File: src/rtl/spi_reg_bank.sv
// spi_reg_bank: SPI slave bank of NOF_DATA_WORDS 8-bit registers, command byte {R/nW, addr}, all pins oversampled in clk_i.
// Optional macro SPI_REG_BANK_WR_STROBE_EN adds wr_strobe_o / wr_addr_o write notification ports.
module spi_reg_bank #(
  parameter int         NOF_DATA_WORDS   = 4,
  parameter int         NOF_ADDRESS_BITS = 2,
  parameter int         SPI_MODE         = 0,
  parameter logic [7:0] RESET_VALUE      = 8'h00
) (
  input  logic                          clk_i,
  input  logic                          reset_n_i,
  input  logic                          miso_i,
  input  logic                          scl_i,
  input  logic                          cs_i,
  output logic                          mosi_o,
  output logic                          busy_o,
  output logic [NOF_DATA_WORDS*8-1:0]   data_o
`ifdef SPI_REG_BANK_WR_STROBE_EN
  ,
  output logic                          wr_strobe_o,
  output logic [NOF_ADDRESS_BITS-1:0]   wr_addr_o
`endif
);
  localparam int NA   = NOF_ADDRESS_BITS;
  localparam bit CPOL = SPI_MODE >= 2;
  localparam bit CPHA = (SPI_MODE % 2) == 1;
  typedef enum logic [1:0] {IDLE, CMD, WDATA, RDATA} state_e;
  state_e          state_q, state_d;
  logic [2:0]      scl_q;
  logic [1:0]      cs_q, miso_q;
  logic            armed_q, done_q, mosi_q;
  logic [2:0]      cnt_q;
  logic [7:0]      rx_q, tx_q;
  logic [NA-1:0]   addr_q, addr_d, nxt_addr;
  logic [7:0]      regs_q [2**NA];
  logic            active, smp, shf, cmd_done, dat_done, we, ld;
  logic [7:0]      ld_byte;
  function automatic logic in_rng(input logic [NA-1:0] a);
    return int'(a) < NOF_DATA_WORDS;
  endfunction
  assign active = state_q != IDLE;
  assign smp    = active & (CPOL == CPHA ? (scl_q[1] & ~scl_q[2]) : (~scl_q[1] & scl_q[2]));
  assign shf    = active & (CPOL == CPHA ? (~scl_q[1] & scl_q[2]) : (scl_q[1] & ~scl_q[2]));
  // Two-flop synchronisers; scl_q[2] is the previous synced SCL for edge detection.
  // armed_q blocks a frame already in progress when reset was released.
  always_ff @(posedge clk_i or negedge reset_n_i)
    if (!reset_n_i) begin
      scl_q   <= {3{CPOL}};
      cs_q    <= '0;
      miso_q  <= '0;
      armed_q <= 1'b0;
    end else begin
      scl_q   <= {scl_q[1:0], scl_i};
      cs_q    <= {cs_q[0], cs_i};
      miso_q  <= {miso_q[0], miso_i};
      armed_q <= armed_q | cs_q[1];
    end
  // FSM state register.
  always_ff @(posedge clk_i or negedge reset_n_i)
    if (!reset_n_i) state_q <= IDLE;
    else state_q <= state_d;
  // FSM next state: CS high always returns to IDLE; the command byte picks read or write.
  always_comb begin
    state_d = state_q;
    if (cs_q[1]) state_d = IDLE;
    else if (state_q == IDLE && armed_q) state_d = CMD;
    else if (state_q == CMD && done_q) state_d = rx_q[7] ? RDATA : WDATA;
  end
  // FSM outputs: address sequencing, register write enable and tx reload.
  always_comb begin
    cmd_done = done_q & (state_q == CMD);
    dat_done = done_q & (state_q == WDATA || state_q == RDATA);
    nxt_addr = addr_q == NA'(NOF_DATA_WORDS - 1) ? '0 : addr_q + 1'b1;
    addr_d   = cmd_done ? rx_q[NA-1:0] : dat_done ? nxt_addr : addr_q;
    we       = done_q & (state_q == WDATA) & in_rng(addr_q);
    ld       = (cmd_done & rx_q[7]) | (done_q & (state_q == RDATA));
    ld_byte  = in_rng(addr_d) ? regs_q[addr_d] : 8'h00;
    busy_o   = armed_q & ~cs_q[1];
    mosi_o   = mosi_q & (state_q == RDATA);
  end
  // Datapath: bit counter, rx/tx shifters and register array.
  // With CPHA=0 the shift edge right after a byte boundary is skipped: the reload already put the MSB out.
  always_ff @(posedge clk_i or negedge reset_n_i)
    if (!reset_n_i) begin
      cnt_q  <= '0;
      done_q <= 1'b0;
      rx_q   <= '0;
      tx_q   <= '0;
      mosi_q <= 1'b0;
      addr_q <= '0;
      for (int k = 0; k < 2**NA; k++) regs_q[k] <= RESET_VALUE;
    end else begin
      cnt_q  <= active ? cnt_q + {2'b00, smp} : 3'd0;
      done_q <= smp & (cnt_q == 3'd7);
      if (smp) rx_q <= {rx_q[6:0], miso_q[1]};
      addr_q <= addr_d;
      if (we) regs_q[addr_q] <= rx_q;
      if (ld) begin
        tx_q <= CPHA ? ld_byte : {ld_byte[6:0], 1'b0};
        if (!CPHA) mosi_q <= ld_byte[7];
      end else if (shf && state_q == RDATA && (CPHA || cnt_q != 3'd0)) begin
        mosi_q <= tx_q[7];
        tx_q   <= {tx_q[6:0], 1'b0};
      end
    end
  // Flatten the register array onto data_o.
  always_comb
    for (int k = 0; k < NOF_DATA_WORDS; k++) data_o[8*k +: 8] = regs_q[k];
`ifdef SPI_REG_BANK_WR_STROBE_EN
  logic          wr_strobe_q;
  logic [NA-1:0] wr_addr_q;
  // Pulse in the cycle the written value appears on data_o; dropped writes never reach here.
  always_ff @(posedge clk_i or negedge reset_n_i)
    if (!reset_n_i) begin
      wr_strobe_q <= 1'b0;
      wr_addr_q   <= '0;
    end else begin
      wr_strobe_q <= we;
      if (we) wr_addr_q <= addr_q;
    end
  assign wr_strobe_o = wr_strobe_q;
  assign wr_addr_o   = wr_addr_q;
`endif
endmodule

File: config.mk
export PLATFORM = ihp-sg13g2
export DESIGN_NAME = spi_reg_bank
export DESIGN_NICKNAME = d
export VERILOG_FILES = /design/src/rtl/spi_reg_bank.sv
export SDC_FILE = /design/constraint.sdc
export NUM_CORES = 1
export LEC_CHECK = 0
export BUFFER_PORTS_ARGS = -buffer_cell sg13g2_buf_2
export CAP_MARGIN = 20
export CORE_ASPECT_RATIO = 1.4
export CORE_MARGIN = 25
export CORE_UTILIZATION = 36
export DETAILED_ROUTE_END_ITERATION = 16
export SYNTH_ARGS = -nofsm -noshare
export SYNTH_HDL_FRONTEND = slang
export SYNTH_SLANG_ARGS = --single-unit
export TNS_END_PERCENT = 5
File: constraint.sdc
create_clock -name clk_i -period 1.49 [get_ports clk_i]
set_input_delay 0.298 -clock clk_i [delete_from_list [all_inputs] [get_ports clk_i]]
set_output_delay 0.298 -clock clk_i [all_outputs]
set_load 0.005 [all_outputs]
# Word-level counts from Yosys, hierarchy flattened
# Index checks and enable logic that the tools add are counted.
[word_totals] rom_bits=0 elab_cells=73 in_bits=5 out_inout_bits=34 ff_bits=65 latch_bits=0 mem_count=0 mem_bits_rw=0
[classes] mux=18 n_lt_le_gt_ge=3 n_bitwise=19 multipliers=0 eq_ne=5 n_shift=0 n_reduce_logical=11 n_addsub=2 div=0
[ops] op="$mux W8" n=5
[ops] op="$bwmux W32" n=1
[ops] op="$bmux W8 S2" n=1
[ops] op="$demux W8 S2" n=1
[ops] op="$and A1 B1 Y1" n=12
[ops] op="$mux W2" n=6
[ops] op="$eq A2 B2 Y1 const B" n=3
[ops] op="$ge A3 B3 Y1 const B" n=2
[ops] op="$not A2 Y3" n=2
[ops] op="$reduce_bool A3 Y1" n=2
[ops] op="$logic_and A1 B1 Y1" n=5
[ops] op="$reduce_bool A2 Y1" n=2
[ops] op="$add A3 B1 Y3" n=1
[ops] op="$eq A3 B3 Y1 const B" n=1
[ops] op="$lt A3 B1 Y1 const B" n=1
[ops] op="$mux W1" n=3
[ops] op="$mux W3" n=1
[ops] op="$not A1 Y1" n=3
[ops] op="$add A2 B1 Y2 const B" n=1
[ops] op="$eq A2 B1 Y1 const B" n=1
[ops] op="$logic_not A2 Y1" n=1
[ops] op="$or A1 B1 Y1" n=2
[ops] op="$logic_or A1 B1 Y1" n=1

# Logic depth before layout (Yosys ltp)
# Gate-level depths: netlist of the first run.
[depth] ltp_word=10 ltp_mapped=8 mapped_depth_nobuf=5

# Worst setup path after synthesis of the first run
# Ideal clock, no wire load.
[synth_path] path_type="flip-flop to flip-flop" startpoint="register state_q[0]" endpoint="register regs_q, in the netlist data_o[10]" setup_ns=0.122 stages_incl_launch_ff=5 required_ns=1.368 setup_slack_ns=0.441 t_arrival_ns=0.927 synth_period_minus_slack_ns=1.049 path_buffers=1 cell_sequence="dfrbpq_1 -> buf_16 -> nand2b_2 -> nor4_2 -> mux2_1"
[synth_via] elab_chain_cells=2
[synth_rtl] element="from (decl)" line_no="27" rtl="state_e state_q, state_d;"
[synth_rtl] element="from (signal assigned)" line_no="60" rtl="else state_q <= state_d;"
[synth_rtl] element="$eq A2 B2 Y1" line_no="74" rtl="we = done_q & (state_q == WDATA) & in_rng(addr_q);"
[synth_rtl] element="$and A1 B1 Y1" line_no="74"
[synth_rtl] element="to (signal, indexed assignment)" line_no="96" rtl="if (we) regs_q[addr_q] <= rx_q;"
[synth_rtl] element="to (decl)" line_no="34" rtl="logic [7:0] regs_q [2**NA];"
# Every way passes these cells.
# A chain may end at the register's enable or synchronous reset.

# Final worst setup path of the first run
[layout_path] startpoint="register state_q[0]" endpoint="register tx_q[7]"
[layout_via] elab_chain_cells=10 elab_cells_between_ends=21 cone_classes="3 x eq/ne; 6 x mux; 7 x bitwise; 5 x reduce/logical"
[layout_rtl] element="$eq A2 B2 Y1, on equally long branches" line_no="71, 75, 100"
[layout_rtl] element="$logic_or A1 B1 Y1" line_no="71" rtl="dat_done = done_q & (state_q == WDATA || state_q == RDATA);"
[layout_rtl] element="$and A1 B1 Y1" line_no="71"
[layout_rtl] element="$mux W2 (2 in series)" line_no="73" rtl="addr_d = cmd_done ? rx_q[NA-1:0] : dat_done ? nxt_addr : addr_q;"
[layout_rtl] element="$not A2 Y3 (implied by the code)" line_no="76" rtl="ld_byte = in_rng(addr_d) ? regs_q[addr_d] : 8'h00;"
[layout_rtl] element="$bmux W8 S2" line_no="76"
[layout_rtl] element="$mux W8 (implied by the code) (2 in series)" line_no="76"
[layout_rtl] element="$mux W8" line_no="97" rtl="if (ld) begin"
[layout_rtl] element="to (signal assigned)" line_no="98" rtl="tx_q <= CPHA ? ld_byte : {ld_byte[6:0], 1'b0};"
[layout_rtl] element="to (signal assigned)" line_no="102" rtl="tx_q <= {tx_q[6:0], 1'b0};"
[layout_rtl] element="to (decl)" line_no="32" rtl="logic [7:0] rx_q, tx_q;"
# Several ways; a longest one is shown, not always the timed one. The select of a mux whose other input is x is not followed.

==> summary.md, run 1 <==
| Metric | Value |
|---|---|
| Hold Crit Class | in2reg |
| Crit path kind | reg2reg |
| Violated checks | max-fanout violations |
| Synth Instances | 257 |
| Yosys top cell by area | dfrbpq_1 |
| Well Taps | 0 |
| Pwr dens | 759.9 nW/um^2 |
| Synthesized Nets | 262 |
| Max_slew headroom | 0.8618 |
| WP data arrival | 1.48 ns |
| Vias | 2092 |
| I/O Buffers | 38 |
| RSZ-0062 raised after global routing | false |
| Global route overflow | 0 |
| DRT iter0 DRCs | 69 |
| Ant. Diodes | 0 |
| Die area | 29950 sq um |
| Post-cts resize count | 0 |
| Root Buffer | buf_8 |
| Max Cap Viol | 0 |
| Initial antenna violation count | 0 |
| TritonRoute pass-1 iters | 4 |
| Final Skew | 0.006059 ns |
| Post-route ant nets | 0 |
| Switching Share | 0.1573 |
| Synth-to-Final Area Change | 20.10% |
| Max-fanout violation count | 1 |
| Worst-Skew Late Latency | 0.29 ns |
| Total CTS buffers | 17 |
| R2R Path Start | state_q[0] |
| Max frequency | 759.5 MHz |
| Peak supply drop | 0.004662 V |
| CP max stage delay | 0.24 ns |
| Final setup viols | 0 |
| Mean Syn Cell Area | 21.04 sq um |
| Worst Min Path Start | cs_i |
| Vias/cell | 6.359 |
| DR WL/cell | 29.86 microns |
| Combinational share of power | 0.038 |
| Reg2reg path depth | 8 |
| Post-synth top flop | dfrbpq_1 |
| R2r setup slk | 0.17 ns |
| Yosys warnings | 1 |
| Max-slew violations | 0 |
| Gp weighted congestion | 0.4920 |
| Crit-path cells | buf_1 > or2_1 > a21o_1 > buf_8 > buf_1 > a21oi_1 > o21ai_1 > nand3_1 |
| Clock share of power | 0.443 |
| Sw power | 0.0007763 W |
| Pleak | 533.6 nW |
| Worst-path maximum fanout | 8 |
| Post-CTS Setup Inserts | 0 |
| Clock sinks | 64 |
| Most frequent cell after synthesis | dfrbpq_1 |
| Top Ports | 39 |
| Post-synthesis cell area | 5407 sq um |
| CTS Buffer Depth | 2 |
| CP Launch Type | register |
| Drc violations | 0 |
| Fin. Hold Viols | 0 |
| DP HPWL | 7492 microns |
| Starting Density | 0.3764 |
| Fraction of layout cells with a size suffix above 1 | 0.1976 |
| Critical Path RT | 1.66 ns |
| Post-route clock period utilization | 0.8837 |
| FP Rows | 37 |
| Global Route Usage Sum | 0.04633 |
| Commonest cells post-synth | 64 x dfrbpq_1, 33 x mux2_1, 21 x o21ai_1 |
| Die width | 153.6 microns |
| Int Pwr | 0.004158 W |
| Setup_tns | 0 ns |
| Layout Nets | 336 |
| Yosys reg bits | 64 |
| Clock period minus worst slack | 1.317 ns |
| Crit path launch | state_q[0] |
| Largest net degree at the start of global routing | 17 |
| Vias in the first global route | 2184 |
| Post-synthesis sequential area ratio | 0.5799 |
| Detailed Route WL | 9825 microns |
| First-pass GRT wire length | 15000 microns |
| Worst Hold Depth | 1 |
| Post-synth cell types | 34 |
| Sequential Power Share | 0.519 |
| Cts hold-fix bufs | 0 |
| Power, Total | 0.004935 W |
| RR Endpoint | tx_q[7] |
| CP endpoint kind | register |
| Core ar. | 14370 sq um |
| Slew of the pin with the lowest slew margin | 0.3466 ns |
| Clk pin slew, worst setup/hold paths | 0.03 ns |
| Yosys top cell area share | 0.5799 |
| Status | finished, violations left |
| CP max stage cell | dfrbpq_1 |
| CTS tree | built |
| Top cell by count, worst path | buf_1 |
| H-tree depth | 4 |
| Die height | 195.0 microns |
| Synth area leaders | dfrbpq_1 58%, mux2_1 11%, and3_1 3.5% |
| Min-Delay Endpoint | cs_q[0] |
## metrics by stage
stage | util | instance area (sq um) | hold slack [ns] | setup WS, ns | cells
2_1_floorplan | - | 5407 | 0.1836 | 0.4407 | 257
3_3_place_gp | 0.3998 | 5744 | 0.1850 | 0.2098 | 312
3_5_place_dp | 0.3998 | 5744 | 0.1863 | 0.1884 | 312
4_1_cts | 0.4520 | 6494 | 0.07393 | 0.1686 | 329
5_1_grt | 0.4520 | 6494 | 0.06298 | 0.04008 | 329
6_report | 0.4520 | 6494 | 0.09219 | 0.1733 | 329
## state kept, by name (all words and copies together) (netlist names)
signal,flops
addr_q,2
armed_q,1
cnt_q,3
cs_q,2
data_o,32
done_q,1
miso_q,2
mosi_q,1
rx_q,8
scl_q,3
state_q,2
tx_q,7
## cells by family after synthesis
| kind of cell | after synthesis | share of synthesized area |
|---|---|---|
| mux | 34 | 0.1178 |
| buf+inv | 34 | 0.06880 |
| compound gates | 51 | 0.09223 |
| flops | 64 | 0.5799 |
| simple gates | 71 | 0.1332 |
| xor+xnor | 3 | 0.008054 |
## metal layers
metal | global-route usage | vias to the layer above | wire, microns
Metal1 | - | 1101 | -
Metal2 | 0.1253 | 958 | 5635
Metal3 | 0.06520 | 33 | 3951
Metal4 | 0.001641 | 0 | 238
Metal5 | 0 | - | 0
## layout by cell type (no fill, tap or decap)
cell      count
nand2b_2      1
nor2_1        8
nor3_1        3
xnor2_1       1
nand2_2       1
a21oi_2       1
xor2_1        2
a21oi_1      17
nand4_1       1
nand3b_1      2
nand3_1       9
dfrbpq_1     64
nor4_1        1
buf_1        29
nand2_1      11
and4_1        2
nor2b_1       5
a22oi_1       8
inv_1        18
buf_8         2
buf_16       16
and3_1       15
or2_1         3
and2_1        5
buf_2        40
mux2_1       33
mux4_1        1
nor2_2        1
a21o_1        3
buf_4         1
a221oi_1      1
nor4_2        2
o21ai_1      21
nand2b_1      1
## worst max-delay path: cells and delay by family (launching register included)
| family | cells | cell delay [ns] |
|---|---|---|
| AOI/OAI and AO/OA | 3 | 0.38 |
| buffers and inverters | 3 | 0.40 |
| DFF | 1 | 0.24 |
| and+or+nand+nor | 2 | 0.18 |
## worst max-delay path by stage
| stage | to | slack, ns |
|---|---|---|
| after global placement | tx_q[1] | 0.21 |
| final | tx_q[7] | 0.17 |
| after detailed placement | tx_q[7] | 0.19 |
| after CTS | tx_q[7] | 0.17 |
| after floorplan | data_o[10] | 0.44 |
| after global routing | tx_q[7] | 0.04 |
## power by group through the flow
| stage | Clock, W | Combinational (W) | Sequential (W) |
|---|---|---|---|
| final | 0.00218 | 0.000188 | 0.00256 |
| after global routing | 0.00229 | 0.000204 | 0.00258 |
| after CTS | 0.00221 | 0.000188 | 0.00256 |
| after detailed placement | 0 | 0.000186 | 0.00258 |
| after global placement | 0 | 0.000182 | 0.00258 |
| after floorplan | 0 | 0.000155 | 0.00254 |
## area by class of cell
cell class	count	area (sq um)
clock buffers	17	749.3
fillers	848	7873
multi-input cells	159	1900
flip-flops and latches	64	3135
repair buffers	71	611.5
inverters	18	97.98
Note: power is estimated with default switching activity, not from simulation.
==> inputs of run 2 (changes only) <==
--- a/config.mk
+++ b/config.mk
@@ -9,7 +9,7 @@
 export CAP_MARGIN = 20
 export CORE_ASPECT_RATIO = 1.4
 export CORE_MARGIN = 25
-export CORE_UTILIZATION = 36
+export CORE_UTILIZATION = 39
 export DETAILED_ROUTE_END_ITERATION = 16
 export SYNTH_ARGS = -nofsm -noshare
 export SYNTH_HDL_FRONTEND = slang
==> run 2 against run 1 <==
  * The run still ends with max-fanout violations unresolved
  * Setup slack improved by 0.085 ns
  * Largest cell class unchanged
  * Largest power group unchanged
  * First-iteration DRC count rose by 65%
  * Sequential power barely moved
  * Die area fell by 5.5%
  * Register-to-register slack improved by 0.08 ns
==> summary.md, run 2 (synthesis results as in run 1) <==
| Metric | Value |
|---|---|
| Status | finished, violations left |
| Violated checks | max-fanout violations |
| Post-cts resize count | 0 (unchanged) |
| TritonRoute pass-1 iters | 4 (unchanged) |
| Fraction of layout cells with a size suffix above 1 | 0.1994 (+0.001827) |
| DP Area | 5741 sq um (about the same) |
| Clock period minus worst slack | 1.232 ns (-0.08458 ns) |
| Max-fanout violation count | 1 (unchanged) |
| Pwr dens | 655.7 nW/um^2 (-14%) |
| Vias in the first global route | 2152 (-1.5%) |
| Post-route ant nets | 0 (unchanged) |
| Global Route Usage Sum | 0.05019 (+0.003864) |
| DRT iter0 DRCs | 114 (+65%) |
| Top Ports | 39 (unchanged) |
| Metal2 Wirelength | 5524 microns (-2.0%) |
| Pleak | 486.6 nW (-8.8%) |
| Starting Density | 0.4018 (+0.02548) |
| FP Rows | 36 (-2.7%) |
| Metal3 Wirelength | 3806 microns (-3.7%) |
| CTS tree | built |
| CP max stage delay | 0.30 ns (+0.06 ns) |
| Critical Path RT | 1.71 ns (+0.05 ns) |
| First-pass GRT wire length | 14940 microns (-0.38%) |
| Max reg flops | 32 (unchanged) |
| Largest net degree at the start of global routing | 17 (unchanged) |
| DR WL/cell | 29.11 microns (-2.5%) |
| Clock sinks | 64 (unchanged) |
| Fin worst setup slack | 0.2579 ns (+0.08458 ns) |
| Initial antenna violation count | 0 (unchanged) |
| WP data arrival | 1.46 ns (-0.02 ns) |
| Int Pwr | 0.003360 W (-19%) |
| CTS Buffer Depth | 2 (unchanged) |
| Fin. Hold Viols | 0 (unchanged) |
| Synth-to-Final Area Change | 13.42% |
| CP endpoint kind | register |
| Buf+Inv Stages, Crit Path | 1 (-2) |
| Total CTS buffers | 17 (unchanged) |
| Detailed Route WL | 9634 microns (-1.9%) |
| Max Cap Viol | 0 (unchanged) |
| Worst-path maximum fanout | 8 (unchanged) |
| Global route overflow | 0 (unchanged) |
| Max_slew headroom | 0.8574 (-0.004338) |
| Hold Crit Class | in2reg |
| Commonest non-fill, non-tap cell in the layout | dfrbpq_1 |
| I/O Buffers | 38 (unchanged) |
| CP Launch Type | register |
| Metal4 wire len | 288 microns (+21%) |
| Peak supply drop | 0.005064 V (+8.6%) |
| Cts hold-fix bufs | 0 (unchanged) |
| Post-CTS Setup Inserts | 0 (unchanged) |
| Ant. Diodes | 0 (unchanged) |
| CP delay by family, top | simple AND/OR/NAND/NOR gates |
| Placement Setup Slack | 0.2740 ns (+0.08555 ns) |
| Layout Nets | 338 (+0.60%) |
| Die height | 189.3 microns (-2.9%) |
| Final Skew | 0.006656 ns (+0.0005972 ns) |
| Core ar. | 13460 sq um (-6.3%) |
| Setup_tns | 0 ns (unchanged) |
| CP max stage cell | nor2_1 |
| Slew of the pin with the lowest slew margin | 0.3575 ns (+0.01088 ns) |
| Non-Filler Instances | 331 (+0.61%) |
| Switching Share | 0.1643 (+0.007025) |
| Final setup viols | 0 (unchanged) |
| Drc violations | 0 (unchanged) |
| DP HPWL | 7497 microns (about the same) |
| Crit-path cells | buf_1 > nor2_1 > nor2_1 > nor2_1 > and2_1 > a21o_1 |
| Sequential Power Share | 0.637 (+0.118) |
| Vias | 2053 (-1.9%) |
| Combinational share of power | 0.047 (+0.009) |
| Die area | 28300 sq um (-5.5%) |
| Root Buffer | buf_4 |
| Gp weighted congestion | 0.4898 (-0.45%) |
| Filler cells | 818 (-3.5%) |
| Commonest cells after routing, fill and taps aside | 64 x dfrbpq_1, 43 x buf_2, 33 x mux2_1 |
| Worst-Skew Late Latency | 0.34 ns (+0.05 ns) |
| H-tree depth | 4 (unchanged) |
| Max frequency | 811.6 MHz (+6.9%) |
| Die width | 149.5 microns (-2.6%) |
| Power, Total | 0.004021 W (-19%) |
| Well Taps | 0 (unchanged) |
| RSZ-0062 raised after global routing | false |
| Vias/cell | 6.202 (-2.5%) |
| Post-route clock period utilization | 0.8269 (-0.05677) |
| Sw power | 0.0006608 W (-15%) |
| Crit path kind | reg2reg |
| Placed cells | 314 (+0.64%) |
| Clk pin slew, worst setup/hold paths | 0.03 ns (about the same) |
| Clock share of power | 0.316 (-0.127) |
| Fin area | 6133 sq um (-5.6%) |
| Top cell by count, worst path | nor2_1 |
| Max-slew violations | 0 (unchanged) |
## run 2: cell types whose count changed in the layout (fill, tap and decap cells not counted)
cell    change
buf_1       +1
buf_16     -16
buf_2       +3
buf_8      +14
## run 2: per-layer routing
layer,part of all wire,up-vias,global-route usage
Metal1,-,1098,-
Metal2,0.57,903,0.1351
Metal4,0.030,2,0.002401
Metal3,0.40,50,0.07022
Metal5,0.0015,-,0
## run 2: worst reg2reg max path: cells and delay by family, from the launching register on
family | cells | stage delay (ns)
buffers and inverters | 1 | 0.14
DFF | 1 | 0.24
AOI/OAI and AO/OA | 1 | 0.06
and+or+nand+nor | 4 | 0.68
## run 2: metrics by stage
stage / hold slack [ns] / util
after detailed placement: 0.1842 / 0.4266
after CTS: 0.02921 / 0.4558
after global routing: 0.009604 / 0.4558
after floorplan: 0.1836 / -
after global placement: 0.1844 / 0.4266
final: 0.04589 / 0.4558
## run 2: final timing paths
check                            from         to  slack [ns]  cells after the start
max                        state_q[1]    tx_q[1]        0.26                      6
min                              cs_i    cs_q[0]        0.05                      1
max reg2reg                state_q[1]    tx_q[1]        0.26                      6
min reg2reg                   cs_q[0]    cs_q[1]        0.19                      0
max in group asynchronous   reset_n_i  data_o[4]        0.89                      3
min in group asynchronous   reset_n_i   scl_q[1]        0.19                      1
## run 2: final cells by class
class	count	area, sq um	share of cell area
Timing Repair Buffer	73	607.8	0.09911
Clock buffer	17	391.9	0.06391
Inverter	18	97.98	0.01598
Sequential cell	64	3135	0.5112
Multi-Input combinational cell	159	1900	0.3098
## run 2: power groups by stage
stage	registers, W	clock network, W	logic, W
floorplan	0.00254	0	0.000155
global placement	0.00258	0	0.000186
detailed placement	0.00258	0	0.000189
CTS	0.00256	0.00130	0.000190
global route	0.00258	0.00137	0.000211
finish	0.00256	0.00127	0.000190
==> inputs of run 3 (changes only) <==
==> constraint.sdc (replaced) <==
create_clock -name clk_i -period 1 [get_ports clk_i]
set_input_delay 0.2 -clock clk_i [delete_from_list [all_inputs] [get_ports clk_i]]
set_output_delay 0.2 -clock clk_i [all_outputs]
set_load 0.005 [all_outputs]
==> run 3 against run 2 <==
  * Count of clock-buffer cells in the layout is the same
  * Combinational power increased by 100%
  * Core utilization is 4.3 points higher
  * Largest cell class unchanged
  * Clock power up 50%
  * Sequential share of layout area is 4.3 points lower
  * Non-clock buffer count increased by 35
  * The flow finishes with violations (max-fanout violations, negative setup slack)
  * Flip-flop and latch count stayed put
  * Critical endpoint is now data_o[5]
==> summary.md, run 3 (synthesis results as in run 1) <==
| Metric | Value |
|---|---|
| Largest net degree at the start of global routing | 17 (unchanged) |
| Die width | 149.5 microns (unchanged) |
| I/O Buffers | 38 (unchanged) |
| Clk pin slew, worst setup/hold paths | 0.03 ns (about the same) |
| Top cell by count, worst path | buf_2 |
| Synth-to-Final Area Change | 24.16% |
| Die area | 28300 sq um (unchanged) |
| Pleak | 464.8 nW (-4.5%) |
| Combinational share of power | 0.064 (+0.017) |
| Gp weighted congestion | 0.4999 (+2.1%) |
| Max reg flops | 32 (unchanged) |
| Fraction of layout cells with a size suffix above 1 | 0.2869 (+0.08749) |
| Max-slew violations | 0 (unchanged) |
| CP max stage cell | dfrbpq_2 |
| Commonest non-fill, non-tap cell in the layout | dfrbpq_1 |
| Metal2 Wirelength | 5623 microns (+1.8%) |
| Post-route ant nets | 0 (unchanged) |
| Crit-path cells | buf_8 > buf_2 > nand2b_2 > nor4_2 > buf_2 > nand2_1 > o21ai_1 |
| Sw power | 0.001003 W (+52%) |
| Worst-path maximum fanout | 7 (-1) |
| Clock sinks | 64 (unchanged) |
| Vias | 2213 (+7.8%) |
| Critical Path RT | 1.20 ns (-0.51 ns) |
| Root Buffer | buf_4 |
| FP Rows | 36 (unchanged) |
| CTS tree | built |
| Max-fanout violation count | 1 (unchanged) |
| Ant. Diodes | 0 (unchanged) |
| Status | finished, violations left |
| First-pass GRT wire length | 15540 microns (+4.0%) |
| Violated checks | max-fanout violations, negative setup slack |
| Hold Crit Class | in2async |
| Total CTS buffers | 17 (unchanged) |
| Core ar. | 13460 sq um (unchanged) |
| Clock period minus worst slack | 1.099 ns (-0.1328 ns) |
| TritonRoute pass-1 iters | 4 (unchanged) |
| CP delay by family, top | simple AND/OR/NAND/NOR gates |
| Commonest cells after routing, fill and taps aside | 60 x dfrbpq_1, 53 x buf_2, 35 x buf_1 |
| Metal4 wire len | 210 microns (-27%) |
| Slew of the pin with the lowest slew margin | 0.2196 ns (-0.1379 ns) |
| DP Area | 6098 sq um (+6.2%) |
| Peak supply drop | 0.006655 V (+31%) |
| Initial antenna violation count | 0 (unchanged) |
| Vias/cell | 6.046 (-2.5%) |
| Top Ports | 39 (unchanged) |
| Power, Total | 0.006079 W (+51%) |
| CP Launch Type | register |
| Hold WS | 0.1156 ns (+0.06976 ns) |
| Vias in the first global route | 2308 (+7.2%) |
| Fin area | 6713 sq um (+9.5%) |
| Fin. Hold Viols | 0 (unchanged) |
| Clock share of power | 0.313 (-0.003) |
| Final Skew | 0.004288 ns (-0.002368 ns) |
| DP HPWL | 7655 microns (+2.1%) |
| Pwr dens | 905.6 nW/um^2 (+38%) |
| Max_slew headroom | 0.9124 (+0.05501) |
| Max Cap Viol | 0 (unchanged) |
| Post-route clock period utilization | 1.099 (+0.2724) |
| CP max stage delay | 0.19 ns (-0.11 ns) |
| Layout Nets | 373 (+10%) |
| Global route overflow | 0 (unchanged) |
| Detailed Route WL | 9895 microns (+2.7%) |
| Metal3 Wirelength | 4061 microns (+6.7%) |
| Starting Density | 0.4018 (unchanged) |
| Well Taps | 0 (unchanged) |
| Drc violations | 0 (unchanged) |
| Crit path kind | reg2reg |
| RSZ-0062 raised after global routing | true |
| Sequential Power Share | 0.624 (-0.013) |
| Int Pwr | 0.005076 W (+51%) |
| Global Route Usage Sum | 0.05143 (+0.001242) |
| Worst-Skew Late Latency | 0.34 ns (about the same) |
| WP data arrival | 1.30 ns (-0.16 ns) |
| Buf+Inv Stages, Crit Path | 3 (+2) |
| CTS Buffer Depth | 2 (unchanged) |
| Fin worst setup slack | -0.09930 ns (-0.3572 ns) |
| Final setup viols | 32 (+32) |
| DRT iter0 DRCs | 113 (-0.88%) |
| Die height | 189.3 microns (unchanged) |
| CP endpoint kind | register |
| H-tree depth | 4 (unchanged) |
| DR WL/cell | 27.04 microns (-7.1%) |
| Switching Share | 0.1649 (+0.0005900) |
| Max frequency | 909.7 MHz (+12%) |
run 3: repair_timing:
item / CTS / global route
hold buffers: 3 / 0
setup buffers: 4 / 3
hold endpoints to repair: 3 / 0
resized for setup: 12 / 9
endpoints found under the setup margin: 49 / 49
pin swaps: 13 / 11
gates cloned: 0 / 0
run 3: path summary, 6_finish.rpt:
path / start / end / slack, ns / depth (start not counted)
worst max register to register: state_q[0] / data_o[5] / -0.1 / 7
worst min register to register: scl_q[0] / scl_q[1] / 0.19 / 0
min in group clk_i: scl_q[0] / scl_q[1] / 0.19 / 0
worst min-delay path: reset_n_i / scl_q[0] / 0.12 / 1
max in group asynchronous: reset_n_i / rx_q[7] / 0.58 / 3
worst max-delay path: state_q[0] / data_o[5] / -0.1 / 7
run 3: worst register-to-register path, delay by kind of cell (launching register included):
family | cells | stage delay [ns]
flops | 1 | 0.19
buf+inv | 3 | 0.35
simple gates | 3 | 0.39
compound gates | 1 | 0.05
run 3: cell type report:
class,instances,area [sq um]
fillers,773,6742
repair buffers,108,1149
multi-input cells,159,1932
inverters,18,97.98
clock buffers,17,391.9
flip-flops and latches,64,3143
run 3: metal layers:
| metal | track usage | up-vias | share of wire |
|---|---|---|---|
| Metal1 | - | 1174 | - |
| Metal2 | 0.1362 | 999 | 0.57 |
| Metal3 | 0.07566 | 40 | 0.41 |
| Metal4 | 0 | 0 | 0.021 |
| Metal5 | 0 | - | 0 |
run 3: through the flow:
| stage | instances | setup slack [ns] | TNS [ns] | util |
|---|---|---|---|---|
| floorplan | 257 | -0.04927 | -0.5148 | - |
| global placement | 339 | -0.1077 | -1.846 | 0.4532 |
| detailed placement | 339 | -0.1257 | -3.057 | 0.4532 |
| CTS | 363 | -0.09491 | -1.682 | 0.4927 |
| global route | 366 | -0.1665 | -4.289 | 0.4989 |
| finish | 366 | -0.09930 | -1.768 | 0.4989 |
run 3: power groups by stage:
stage | registers [W] | logic (W) | clock network, W
3_3_place_gp | 0.00383 | 0.000336 | 0
5_1_grt | 0.00382 | 0.000424 | 0.00206
4_1_cts | 0.00380 | 0.000363 | 0.00195
2_1_floorplan | 0.00379 | 0.000231 | 0
6_report | 0.00379 | 0.000387 | 0.00190
3_5_place_dp | 0.00383 | 0.000341 | 0
